`src/rtl/irq_controller.sv`:
```
// rtl/irq_controller.sv - prioritised edge-triggered interrupt controller with register window
module irq_controller #(
  parameter int          N_SRC     = 4,
  parameter logic [15:0] VEC_RESET = 16'h0010
) (
  input  logic             clock,
  input  logic             reset,
  input  logic [N_SRC-1:0] src,
  input  logic             ack,
  input  logic             eoi,
  input  logic             cfg_write,
  input  logic [1:0]       cfg_addr,
  input  logic [15:0]      cfg_wdata,
  output logic [15:0]      cfg_rdata,
  output logic             irq,
  output logic [15:0]      vector
);

  typedef enum logic [1:0] {IDLE, REQ, SERVICE} state_t;

  state_t           state;
  logic [N_SRC-1:0] src_prev;
  logic [N_SRC-1:0] pending;
  logic [N_SRC-1:0] mask;
  logic [15:0]      vec_base;
  logic [1:0]       active_id;

  logic [N_SRC-1:0] rise;
  logic [N_SRC-1:0] eligible;
  logic [N_SRC-1:0] active_onehot;
  logic [N_SRC-1:0] w1c_clear;
  logic [N_SRC-1:0] ack_clear;
  logic             sel_any;
  logic [1:0]       sel_id;
  logic             active_ok;

  assign rise          = src & ~src_prev;
  assign eligible      = pending & mask;
  assign active_onehot = N_SRC'(1) << active_id;
  assign active_ok     = |(eligible & active_onehot);
  assign w1c_clear     = (cfg_write && cfg_addr == 2'd1) ? cfg_wdata[N_SRC-1:0] : '0;
  assign ack_clear     = (state == REQ && ack) ? active_onehot : '0;
  assign sel_any       = |eligible;

  // Lowest enabled pending index wins arbitration.
  always_comb begin
    sel_id = '0;
    for (int i = N_SRC - 1; i >= 0; i--) begin
      if (eligible[i]) sel_id = 2'(i);
    end
  end

  // Register read mux; unused bits read zero.
  always_comb begin
    cfg_rdata = '0;
    case (cfg_addr)
      2'd0: cfg_rdata[N_SRC-1:0] = mask;
      2'd1: cfg_rdata[N_SRC-1:0] = pending;
      2'd2: cfg_rdata = {(state == SERVICE), irq, 12'd0, active_id};
      default: cfg_rdata = vec_base;
    endcase
  end

  // Edge capture, config registers and the IDLE/REQ/SERVICE sequencer.
  always_ff @(posedge clock) begin
    src_prev <= src;
    if (reset) begin
      state     <= IDLE;
      irq       <= 1'b0;
      pending   <= '0;
      mask      <= '0;
      active_id <= '0;
      vec_base  <= VEC_RESET;
      vector    <= VEC_RESET;
    end else begin
      // A new edge beats any clear of the same bit.
      pending <= (pending & ~(w1c_clear | ack_clear)) | rise;
      if (cfg_write && cfg_addr == 2'd0) mask <= cfg_wdata[N_SRC-1:0];
      if (cfg_write && cfg_addr == 2'd3) vec_base <= cfg_wdata;

      case (state)
        IDLE: begin
          if (sel_any) begin
            active_id <= sel_id;
            vector    <= vec_base + {12'd0, sel_id, 2'b00};
            state     <= REQ;
            irq       <= 1'b1;
          end
        end
        REQ: begin
          if (ack) begin
            state <= SERVICE;
            irq   <= 1'b0;
          end else if (!active_ok) begin
            // Source withdrawn by mask or software clear: no handler is owed.
            state <= IDLE;
            irq   <= 1'b0;
          end
        end
        SERVICE: begin
          if (eoi) state <= IDLE;
        end
        default: begin
          state <= IDLE;
          irq   <= 1'b0;
        end
      endcase
    end
  end

endmodule
```
`config.mk`:
```
export PLATFORM = ihp-sg13g2
export DESIGN_NAME = irq_controller
export DESIGN_NICKNAME = d
export VERILOG_FILES = /design/src/rtl/irq_controller.sv
export SDC_FILE = /design/constraint.sdc
export NUM_CORES = 1
export LEC_CHECK = 0
export BUFFER_PORTS_ARGS = -buffer_cell sg13g2_buf_2
export CAP_MARGIN = 25
export CORE_MARGIN = 30
export CORE_UTILIZATION = 55
export DETAILED_ROUTE_END_ITERATION = 10
export GPL_TIMING_DRIVEN = 0
export PLACE_DENSITY = 0.81
export SLEW_MARGIN = 20
export SYNTH_ARGS = -nofsm -noshare
export SYNTH_HDL_FRONTEND = slang
export SYNTH_SLANG_ARGS = --single-unit
```
`constraint.sdc`:
```
create_clock -name clock -period 1.6 [get_ports clock]
set_input_delay 0.16 -clock clock [delete_from_list [all_inputs] [get_ports clock]]
set_output_delay 0.16 -clock clock [all_outputs]
set_load 0.005 [all_outputs]
```
==> results of run 1 <==
critical path: stages, from the launching register on:
cell	delay (ps)
sg13g2_dfrbpq_1	240
sg13g2_a22oi_1	220
sg13g2_nor4_2	330
sg13g2_a21oi_2	160
sg13g2_nor4_1	210
sg13g2_xnor2_1	140
sg13g2_a21oi_1	80
per-layer routing:
layer / wire length (um) / global-route usage, % / up-vias
Metal5: 0 / 0 / -
Metal4: 458 / 0.0383 / 0
Metal3: 4790 / 9.95 / 69
Metal2: 5490 / 15.3 / 1079
Metal1: - / - / 1286
cells by family (layout without fill, tap and decap cells):
family	Yosys count	in the layout	share of synthesized area, %
AO/OA/AOI/OAI	74	74	14.6
AND/OR/NAND/NOR	132	132	23.6
multiplexers	6	6	3.59
other	1	49	0.153
XOR/XNOR	14	14	4.27
flip-flops	49	49	50.5
buffers and inverters	24	113	3.28
area by class of cell:
class	instances	area (sq um)
inverters	10	54.4
plain buffers	14	102
flip-flops and latches	49	2400
clock inverters	7	38.1
repair buffers	73	668
fillers	398	2470
tie cells	49	356
multi-input cells	226	2190
clock buffers	9	131
cells in the mapped netlist:
cell type and count:
sg13g2_a21o_1 1, sg13g2_a21oi_1 38, sg13g2_a21oi_2 1, sg13g2_a221oi_1 1
sg13g2_a22oi_1 4, sg13g2_and2_1 22, sg13g2_and3_1 1, sg13g2_and4_1 2
sg13g2_buf_1 14, sg13g2_dfrbpq_1 49, sg13g2_inv_1 10, sg13g2_mux2_1 2
sg13g2_mux2_2 1, sg13g2_mux4_1 3, sg13g2_nand2_1 60, sg13g2_nand2b_1 8
sg13g2_nand3_1 11, sg13g2_nand3b_1 1, sg13g2_nand4_1 2, sg13g2_nor2_1 9
sg13g2_nor2b_1 2, sg13g2_nor3_1 6, sg13g2_nor4_1 4, sg13g2_nor4_2 1
sg13g2_o21ai_1 29, sg13g2_or2_1 1, sg13g2_or3_1 1, sg13g2_or3_2 1
sg13g2_tiehi 1, sg13g2_xnor2_1 8, sg13g2_xor2_1 6
worst max path at each step:
stage / slack [ps] / from / cells past startpoint / end
2_1_floorplan: 400 / pending[2] / 6 / vector[5]
3_3_place_gp: 190 / mask[2] / 6 / vector[5]
3_5_place_dp: 130 / cfg_addr[1] / 9 / vec_base[15]
4_1_cts: 140 / mask[2] / 6 / vector[4]
5_1_grt: 20 / mask[2] / 6 / vector[4]
6_report: 110 / mask[2] / 6 / vector[12]
sequential cells by signal, summed over array words and instances, names as in the netlist:
| name | count |
|---|---|
| vector | 16 |
| active_id | 2 |
| mask | 4 |
| src_prev | 4 |
| irq | 1 |
| vec_base | 16 |
| pending | 4 |
| state | 2 |
per-stage QoR:
| stage | hold slack, ps | util (%) | worst slack, ps | instance area, sq um | total power, mW |
|---|---|---|---|---|---|
| 4_1_cts | 0.116 | 69.9 | 143 | 5870 | 2.39 |
| 6_report | 88.1 | 70.7 | 110 | 5940 | 2.39 |
| 3_3_place_gp | 259 | 66.8 | 191 | 5610 | 1.89 |
| 5_1_grt | 63.5 | 70.7 | 17.9 | 5940 | 2.47 |
| 2_1_floorplan | 192 | - | 397 | 5100 | 1.83 |
| 3_5_place_dp | 259 | 67.9 | 126 | 5700 | 1.90 |
power groups by stage:
stage	logic (mW)	clock network, mW	registers (mW)
floorplan	0.0933	0	1.73
global placement	0.152	0	1.74
detailed placement	0.164	0	1.74
CTS	0.165	0.512	1.72
global route	0.191	0.557	1.72
finish	0.172	0.499	1.72
==> results.txt, run 1 <==
The number of non-filler instances in the completed layout came out at 437. The number of antenna violations at the first check in global routing is 0. The first-pass iteration count of the detailed router is 4. The power density over the cells came out at 402 mW/mm^2. The sequential cell fraction of total power came out at 71.9%. The later pin in the worst-skew pair is clocked with a latency of 240 ps.

Clock-pin slew was measured on the worst setup and hold paths at 50 ps. The setup total negative slack is 0 ps. The CTS tree is built. The proportion of layout cells with a drive suffix above 1 came out at 15.8%.

In this run the most critical hold path is launched from cfg_wdata[8]. The arrival time of the worst setup path came out at 1600 ps. The first global-routing pass estimated 16.0 mm of wire. Each instance of the synthesized netlist takes up on average 15.8 sq um.

The count of different cell masters after synthesis is 31. The tool flagged a number of max-cap violations equal to 0. Summing over every cut layer, the via total after detailed routing is 2434. The global-route usage over all layers is 6.18%. The leakage power summed over all cells came out at 184 nW. In this run the standard cell core region covers 0.00840 sq mm.

Once detailed placement completed, the half-perimeter wirelength came to 8.75 mm. After layout, the minimum clock period comes to 1490 ps. The max-slew violation count came to 0. The height of the die came out at 153 um.

Net switching is 16.7% of the power. STA classifies the critical path endpoint as a flop. The number of placed instances with taps included is 417. The number of standard-cell rows in the floorplan is 24. The run finished with clean final reports. The biggest fanout along the worst timing path is 7. In this run the critical register-to-register path is captured at vector[12]. Setup repair after global routing left no endpoint under its margin.

In this run the count of I/O pins placed on the die edge is 60. The type of origin of the critical path is a flop. The number of buffers created by CTS came out at 9. The maximum vdd ir drop is 0.00413 V.

The worst setup path is of the reg2reg kind. Counting instances, the worst hold path has a depth of 3. The number of antenna repair diodes is 0. The part of the cycle the worst path needs came out at 93.1%. The number of well taps is 0.

The via count of the first global-routing pass is 2412. The data required time of the worst path is 1710 ps. The total length of routed wires is 10.7 mm. The register-to-register setup slack came out at 110 ps. The synthesized instance count came out at 300. The total grt overflow came out at 0.

The hold violation total from the final report came to 0. Summing every instance area after synthesis gives 0.00475 sq mm. The number of max-fanout violations in the final report is 0. The clock arrives with 6.92 ps of skew. The number of nets in the layout came out at 459. The DRC violation count after routing is 0.

In this run the clock root is driven by a sg13g2_buf_4. The largest net degree at the start of global routing is 9. After detailed routing, the number of vias per cell comes to 5.57. For this run, the number of Yosys warnings is 1. The number of post-CTS setup repair buffers came out at 0. Of the synthesized area, sequential elements account for 50.5%. The synthesized design contains 49 register bits. The library cell used most frequently in the layout, excluding fill and tap cells, is sg13g2_nand2_1. The internal power contribution is 1.99 mW. Headroom to the max-slew limit came out at 83.2%. The actual slew at the worst max-slew pin came out at 421 ps. The library cells used most frequently in the layout, excluding fill and tap cells, are 60 x sg13g2_nand2_1, 56 x sg13g2_buf_2, 49 x sg13g2_dfrbpq_1, 49 x sg13g2_tiehi, 38 x sg13g2_a21oi_1. The violation count after the first detailed-routing iteration is 131. The number of buffers on the longest clock path is 2.

The count of instances resized after the clock tree is built came out at 0. Compared with the post-synthesis result, the final layout area differs by 24.9%. The quantity of I/O buffers inserted on ports is 56. The final number of setup-violating endpoints is 0.

The power share of the clock group came out at 20.9%. The maximum level of the CTS H-tree is 3. Of the total power, combinational logic draws 7.2%. The number of hold-repair buffers added at the cts stage came out at 0. The cell count of the worst reg-to-reg path is 6. The detail route stage leaves a number of antenna-violating nets equal to 0. The share of the synthesized area in the top cell type came out at 50.5%. Summed over all instances, the cell type with the most area after synthesis is sg13g2_dfrbpq_1. The top achievable clock speed is 671 MHz. The endpoint of the worst hold path is vec_base[8].

The die covers 0.0234 sq mm. The effective utilization at floorplan is 56.6%. The final weighted congestion of routability-driven global placement came out at 0.510. The startpoint identified for the worst register-to-register timing path is mask[2].

By area the synthesized netlist is led by sg13g2_dfrbpq_1 50%, sg13g2_nand2_1 9.2%, sg13g2_a21oi_1 7.3%. The post-detailed-route wirelength per cell came out at 24.6 um. Measured along the x axis, the die boundary spans 153 um.

The analysis attributes to net switching a power of 399 uW. The TritonCTS sink count is 49. The path class of the lowest-slack min-delay path is in2reg.
(Power assumes the default switching activity.)
==> run 2, diff against run 1 <==
--- a/config.mk
+++ b/config.mk
@@ -11,7 +11,7 @@
 export CORE_UTILIZATION = 55
 export DETAILED_ROUTE_END_ITERATION = 10
 export GPL_TIMING_DRIVEN = 0
-export PLACE_DENSITY = 0.81
+export PLACE_DENSITY = 0.88
 export SLEW_MARGIN = 20
 export SYNTH_ARGS = -nofsm -noshare
 export SYNTH_HDL_FRONTEND = slang
==> run 2 against run 1 <==
  * Combinational power is essentially flat
  * Maximum frequency about the same
  * First-iteration DRC count is 9.2% higher
  * Worst setup slack worse by 1.4 ps
  * Register-to-register slack about the same
  * Wire length down 0.85%
  * Count of clock-buffer cells in the layout stayed put
  * Worst hold slack worse by 63 ps
  * Largest cell class unchanged
  * Highest routed layer is now Metal5
==> results.txt, run 2 (synthesized netlist as in run 1, its figures left out) <==
The worst hold path belongs to the class in2reg. The biggest fanout along the worst timing path is 8. The design draws 2.38 mW. Signal routing reaches up to Metal5. The post-synthesis to final-layout area growth came out at 24.6%. The headroom to the max-slew limit came out at 83.0%.

At the pin with the least slew margin, the transition time is 426 ps. Dividing the detail-routed wire length by the instance count gives 24.4 um. For this design the top-level I/O count stands at 60. The height of the die is 153 um.

The post-DP HPWL came out at 8.57 mm. The run finished with clean final reports. Once layout is done, the placed cells without fillers occupy 0.00592 sq mm. The total Metal3 wirelength after detailed routing is 4.66 mm. The number of placed instances with taps included is 417.

The maximum vdd ir drop is 0.00375 V. The internal power contribution came out at 1.99 mW. The number of buffers created by CTS came out at 9. The total length of routed wires is 10.7 mm. Data on the critical path arrives at its endpoint at 1590 ps. The number of vias after detailed routing is 2445. The number of non-filler instances in the completed layout is 436. CTS built an H-tree with a depth of 3.

The post-placement setup slack is 77.7 ps. The max-slew violation count came out at 0. The width of the die is 153 um. The largest net degree at the start of global routing came out at 9.

The total Metal4 wirelength after detailed routing is 393 um. The number of fillers in the final layout is 418. The power density over the cells is 402 mW/mm^2. The share of power burned in combinational logic is 7.2%. The number of nets in the layout came out at 458. The worst-case hold slack came out at 25.4 ps. Setup violations remaining at the end of the flow were counted as 0. The DRC violation count after routing came out at 0. The largest registers in the layout are vec_base: 16 flops, vector: 16 flops. The number of well taps came out at 0. The via count of the first global-routing pass is 2529. The number of max-cap violations came out at 0. Summed over all nets, the switching power comes to 390 uW.

The end-of-flow core utilization came out at 70.5%. The top achievable clock speed came out at 670 MHz. The longest individual stage delay on the worst path came out at 240 ps. The library cells used most frequently in the layout, excluding fill and tap cells, are 60 x sg13g2_nand2_1, 56 x sg13g2_buf_2, 49 x sg13g2_dfrbpq_1, 49 x sg13g2_tiehi, 38 x sg13g2_a21oi_1. The quantity of I/O buffers inserted on ports is 56. The data required time of the worst path is 1700 ps. The final critical delay including setup and external delays is 1490 ps. The library cell used most frequently in the layout, excluding fill and tap cells, is sg13g2_nand2_1. CTS placed an instance of sg13g2_buf_4 at the clock tree root. The net switching fraction of the power came out at 16.4%. The count of instances resized after the clock tree is built came out at 0.

The number of max-fanout violations in the final report came out at 0. After detailed placement, the total cell area comes to 0.00570 sq mm. The slowest stage of the critical path is the sg13g2_dfrbpq_1 cell. The type of origin of the critical path is a flop. The part of the cycle the worst path needs came out at 93.2%. For this block, wires on Metal2 add up to 5.58 mm. The detail route stage leaves a number of antenna-violating nets equal to 0.

The worst setup slack after layout came out at 108 ps. The die covers 0.0234 sq mm. The number of antenna violations at the first check in global routing is 0. The total grt overflow is 0. The clock network is responsible for 20.5% of the overall power. The CTS tree is built.

The number of standard-cell rows in the floorplan is 24. The largest clock skew in the final design is 4.64 ps. The core area is 0.00840 sq mm. The share of total power dissipated in sequential elements is 72.2%. The clock passes through at most 2 buffers. The worst setup path category is reg2reg. The setup total negative slack came out at 0 ps. Setup repair after global routing left no endpoint under its margin. Traced cell by cell, the critical path runs through a22oi_1 -> a21oi_1 -> buf_1 -> buf_1 -> buf_1 -> buf_1 -> a21oi_1. The first global-routing pass estimated 16.3 mm of wire. The proportion of layout cells with a drive suffix above 1 came out at 15.8%. The insertion delay to the later sink of the worst-skew pair came out at 230 ps.

The congestion estimate from routability-driven global placement came to 0.510. Dividing the detail-routed via count by the number of cells gives 5.61. The first TritonRoute pass finished after 4 iterations. The violation count after the first detailed-routing iteration is 143. The TritonCTS sink count came out at 49. The number of post-CTS setup repair buffers came out at 0.

The initial utilization of the core area, before any placement, comes to 56.6%. The hold violation total from the final report came out at 0. Among the stages of the critical path, the cell type that occurs most often is sg13g2_buf_1.

STA classifies the critical path endpoint as a flop. The clock slew seen by the registers of the worst setup and hold paths came out at 50 ps. The global-route usage over all layers is 6.12%. The number of antenna repair diodes came out at 0. The leakage power summed over all cells is 179 nW.
run 2: cell types whose count changed in the layout (fill, tap and decap cells not counted), sizes merged:
cell	previous run	this run
dlygate4sd3	4	3
run 2: path summary, 6_finish.rpt:
path / start / end / slack, ps / cells after the start
min reg2reg: state[0] / irq / 290 / 1
max: pending[2] / vector[15] / 110 / 7
min: src[1] / src_prev[1] / 30 / 1
max reg2reg: pending[2] / vector[15] / 110 / 7
run 2: critical path: cells and delay by family (launching register included):
kind	cells	cell delay (ps)
flops	1	240
compound gates	3	460
buf+inv	4	660
run 2: layout make-up:
cell class / instances / area, sq um / share of cell area (%)
multi-input cells: 226 / 2190 / 37.0
clock inverters: 7 / 38.1 / 0.643
plain buffers: 14 / 102 / 1.72
flip-flops and latches: 49 / 2400 / 40.5
repair buffers: 72 / 651 / 11.0
inverters: 10 / 54.4 / 0.919
tie cells: 49 / 356 / 6.00
clock buffers: 9 / 131 / 2.21
run 2: what timing repair did:
| item | CTS | global route |
|---|---|---|
| hold endpoints to repair | 0 | 3 |
| endpoints found under the setup margin | 0 | 2 |
| hold buffers | 0 | 3 |
run 2: power by group through the flow:
stage	combinational, mW	sequential [mW]	clock, mW
floorplan	0.0933	1.73	0
global placement	0.151	1.74	0
detailed placement	0.163	1.74	0
CTS	0.165	1.72	0.499
global route	0.190	1.72	0.536
finish	0.172	1.72	0.489
run 2: layer usage:
| metal | vias up | GRT usage [%] |
|---|---|---|
| Metal2 | 1097 | 14.9 |
| Metal3 | 66 | 9.83 |
| Metal1 | 1279 | - |
| Metal5 | - | 0 |
| Metal4 | 3 | 0.364 |
==> run 3, diff against run 2 <==
--- a/config.mk
+++ b/config.mk
@@ -7,6 +7,7 @@
 export LEC_CHECK = 0
 export BUFFER_PORTS_ARGS = -buffer_cell sg13g2_buf_2
 export CAP_MARGIN = 25
+export CORE_ASPECT_RATIO = 0.75
 export CORE_MARGIN = 30
 export CORE_UTILIZATION = 55
 export DETAILED_ROUTE_END_ITERATION = 10
==> run 3 against run 2 <==
  * Count of clock-buffer cells in the layout unchanged
  * Worst setup slack improved by 18 ps
  * Critical endpoint is now vector[14]
  * Cell area decreased by 0.55%
  * Sequential power about the same
  * Die area increased by 0.49%
  * Flip-flop and latch count unchanged
  * Via count decreased by 0.12%
  * Combinational power decreased by 2%
  * Maximum frequency increased by 1.3%
==> results.txt, run 3 (synthesized netlist as in run 1, its figures left out) <==
The biggest fanout along the worst timing path came out at 6. No sink is reached through more buffers than the 2 on the longest clock path. The max-slew violation count is 0.

The die covers 0.0235 sq mm. The post-placement setup slack came out at 119 ps. The critical path is of the reg2reg type. The final number of setup-violating endpoints is 0.

In this run the tool buffered the top-level ports with 56 buffer cells. The share of power burned in combinational logic came out at 7.1%. The data required time of the worst path came out at 1690 ps. The tightest min-delay check is of the in2reg type. The top achievable clock speed is 679 MHz.

The hold violation total from the final report is 0. The setup total negative slack is 0 ps. The number of standard-cell rows in the floorplan is 21. The via count of the first global-routing pass was 2467. The type of origin of the critical path is a flop. The number of max-fanout violations in the final report is 0. The power density over the cells came out at 405 mW/mm^2. On the final layout, the worst clock skew is 7.84 ps. The Metal3 track demand over resource in global routing is 9.91%.

The post-detailed-route wirelength per cell came out at 25.2 um. Post-CTS timing repair inserted 0 buffers for setup. The post-synthesis to final-layout area growth came out at 23.9%. The post-DP HPWL came out at 9.03 mm. The number of max-cap violations is 0. Net switching is 16.8% of the power. The TritonCTS sink count came out at 49. The die is 167 um wide. The number of nets in the layout came out at 456. The initial utilization of the core area, before any placement, comes to 55.9%. The global-route usage over all layers is 6.24%. The core area is 0.00850 sq mm.

The final weighted congestion of routability-driven global placement is 0.515. Leaving out fill and tap cells, the most frequent cell in the layout is sg13g2_nand2_1. The total length of routed wires is 10.9 mm. The flow ran to the end, and the final reports show no timing, DRC or antenna violations. The violation count after the first detailed-routing iteration is 163. The number of well taps came out at 0. Along the worst hold path, the cell count comes to 1. In the finished design, the share of the clock period the worst path needs comes to 92.1%. The number of antenna violations at the first check in global routing came out at 0. Using the TritonRoute via totals, the vias-per-cell ratio works out to 5.63. The global-route wire length before repair is 16.5 mm. Leaving out fill and tap cells, the most frequent cells in the layout are 60 x sg13g2_nand2_1, 56 x sg13g2_buf_2, 49 x sg13g2_dfrbpq_1, 49 x sg13g2_tiehi, 38 x sg13g2_a21oi_1. The actual slew at the worst max-slew pin came out at 410 ps. The insertion delay to the later sink of the worst-skew pair is 230 ps.

The number of vias after detailed routing came out at 2442. The CTS tree is built. In the final layout, the registers with the most flip-flops are vec_base: 16 flops, vector: 16 flops. In this run the number of H-tree levels came out at 3. The final total power is 2.39 mW.

The post-route netlist has 15.9% of its cells at a drive strength greater than 1. Cell internal power was estimated by the tool at 1.99 mW. The maximum vdd ir drop came out at 0.00510 V.

The arrival time of the worst setup path came out at 1560 ps. The worst-case hold slack is 24.7 ps. The number of antenna-violating nets in the routed design came out at 0.

The leakage power summed over all cells is 186 nW. The sequential cell fraction of total power came out at 72.0%. The largest net degree at the start of global routing is 9. The number of buffers created by CTS is 9. The clock slew seen by the registers of the worst setup and hold paths came out at 50 ps. The headroom to the max-slew limit came out at 83.6%. STA classifies the critical path endpoint as a flop. After clock tree synthesis, the flow added hold-fix buffers numbering 0. The register-to-register setup slack came out at 130 ps. The power share of the clock group is 20.9%. The worst path meets setup with 127 ps of slack. The count of instances resized after the clock tree is built is 0. The switching power total came out at 401 uW. The fraction of Metal2 tracks used by global routing is 15.8%. The first-pass iteration count of the detailed router came out at 4. The number of antenna diodes in the final layout is 0. Setup repair after global routing left no endpoint under its margin. The total grt overflow came out at 0. The tree is rooted in a sg13g2_buf_4. The DRC violation count after routing is 0.

Pin placement for this block handled 60 I/O pins. The height of the die came out at 141 um. The layer flagged by global routing as most heavily used is Metal2. The cell count of the worst reg-to-reg path is 6. For this run, global-route usage on Metal4 was measured as 0%. For the finished layout, the period the worst path requires is 1470 ps.
==> run 3: changes by cell type in the layout (fill, tap and decap cells not counted), sizes merged <==
cell and change:
dlygate4sd3 -2
==> run 3: worst max-delay path: stages (launching register included) <==
cell	delay, ps
sg13g2_dfrbpq_1	240
sg13g2_a22oi_1	210
sg13g2_nand2b_1	130
sg13g2_a221oi_1	380
sg13g2_o21ai_1	130
sg13g2_xor2_1	130
sg13g2_o21ai_1	120
==> run 3: metrics by stage <==
stage | cells | cell area (sq um) | utilization [%]
6_report | 434 | 5890 | 69.3
5_1_grt | 434 | 5890 | 69.3
4_1_cts | 433 | 5870 | 69.1
3_5_place_dp | 417 | 5700 | 67.1
3_3_place_gp | 404 | 5610 | 66.0
2_1_floorplan | 348 | 5100 | -
==> run 3: worst paths after layout <==
path / to / from
hold / removal: src_prev[2] / src[2]
setup reg to reg: vector[14] / mask[2]
setup / recovery: vector[14] / mask[2]
hold reg to reg: irq / state[0]
==> run 3: layer usage <==
| layer | wire (um) | share of wire (%) | vias to the layer above |
|---|---|---|---|
| Metal3 | 4830 | 44 | 73 |
| Metal2 | 5600 | 51 | 1081 |
| Metal1 | - | - | 1281 |
| Metal5 | 37 | 0.34 | - |
| Metal4 | 453 | 4.1 | 7 |
==> run 3: power groups by stage <==
stage          clock network [mW]  logic, mW  registers (mW)
2_1_floorplan                   0     0.0933            1.73
5_1_grt                     0.548      0.189            1.72
3_5_place_dp                    0      0.165            1.74
6_report                    0.500      0.168            1.72
3_3_place_gp                    0      0.151            1.74
4_1_cts                     0.507      0.165            1.72
==> run 3: final cells by class <==
cell class / count / area (sq um)
Clock buffer: 9 / 131
Timing Repair Buffer: 70 / 619
Multi-Input combinational cell: 226 / 2190
Fill cell: 436 / 2610
Buffer: 14 / 102
Inverter: 10 / 54.4
Sequential cell: 49 / 2400
Tie cell: 49 / 356
Clock inverter: 7 / 38.1
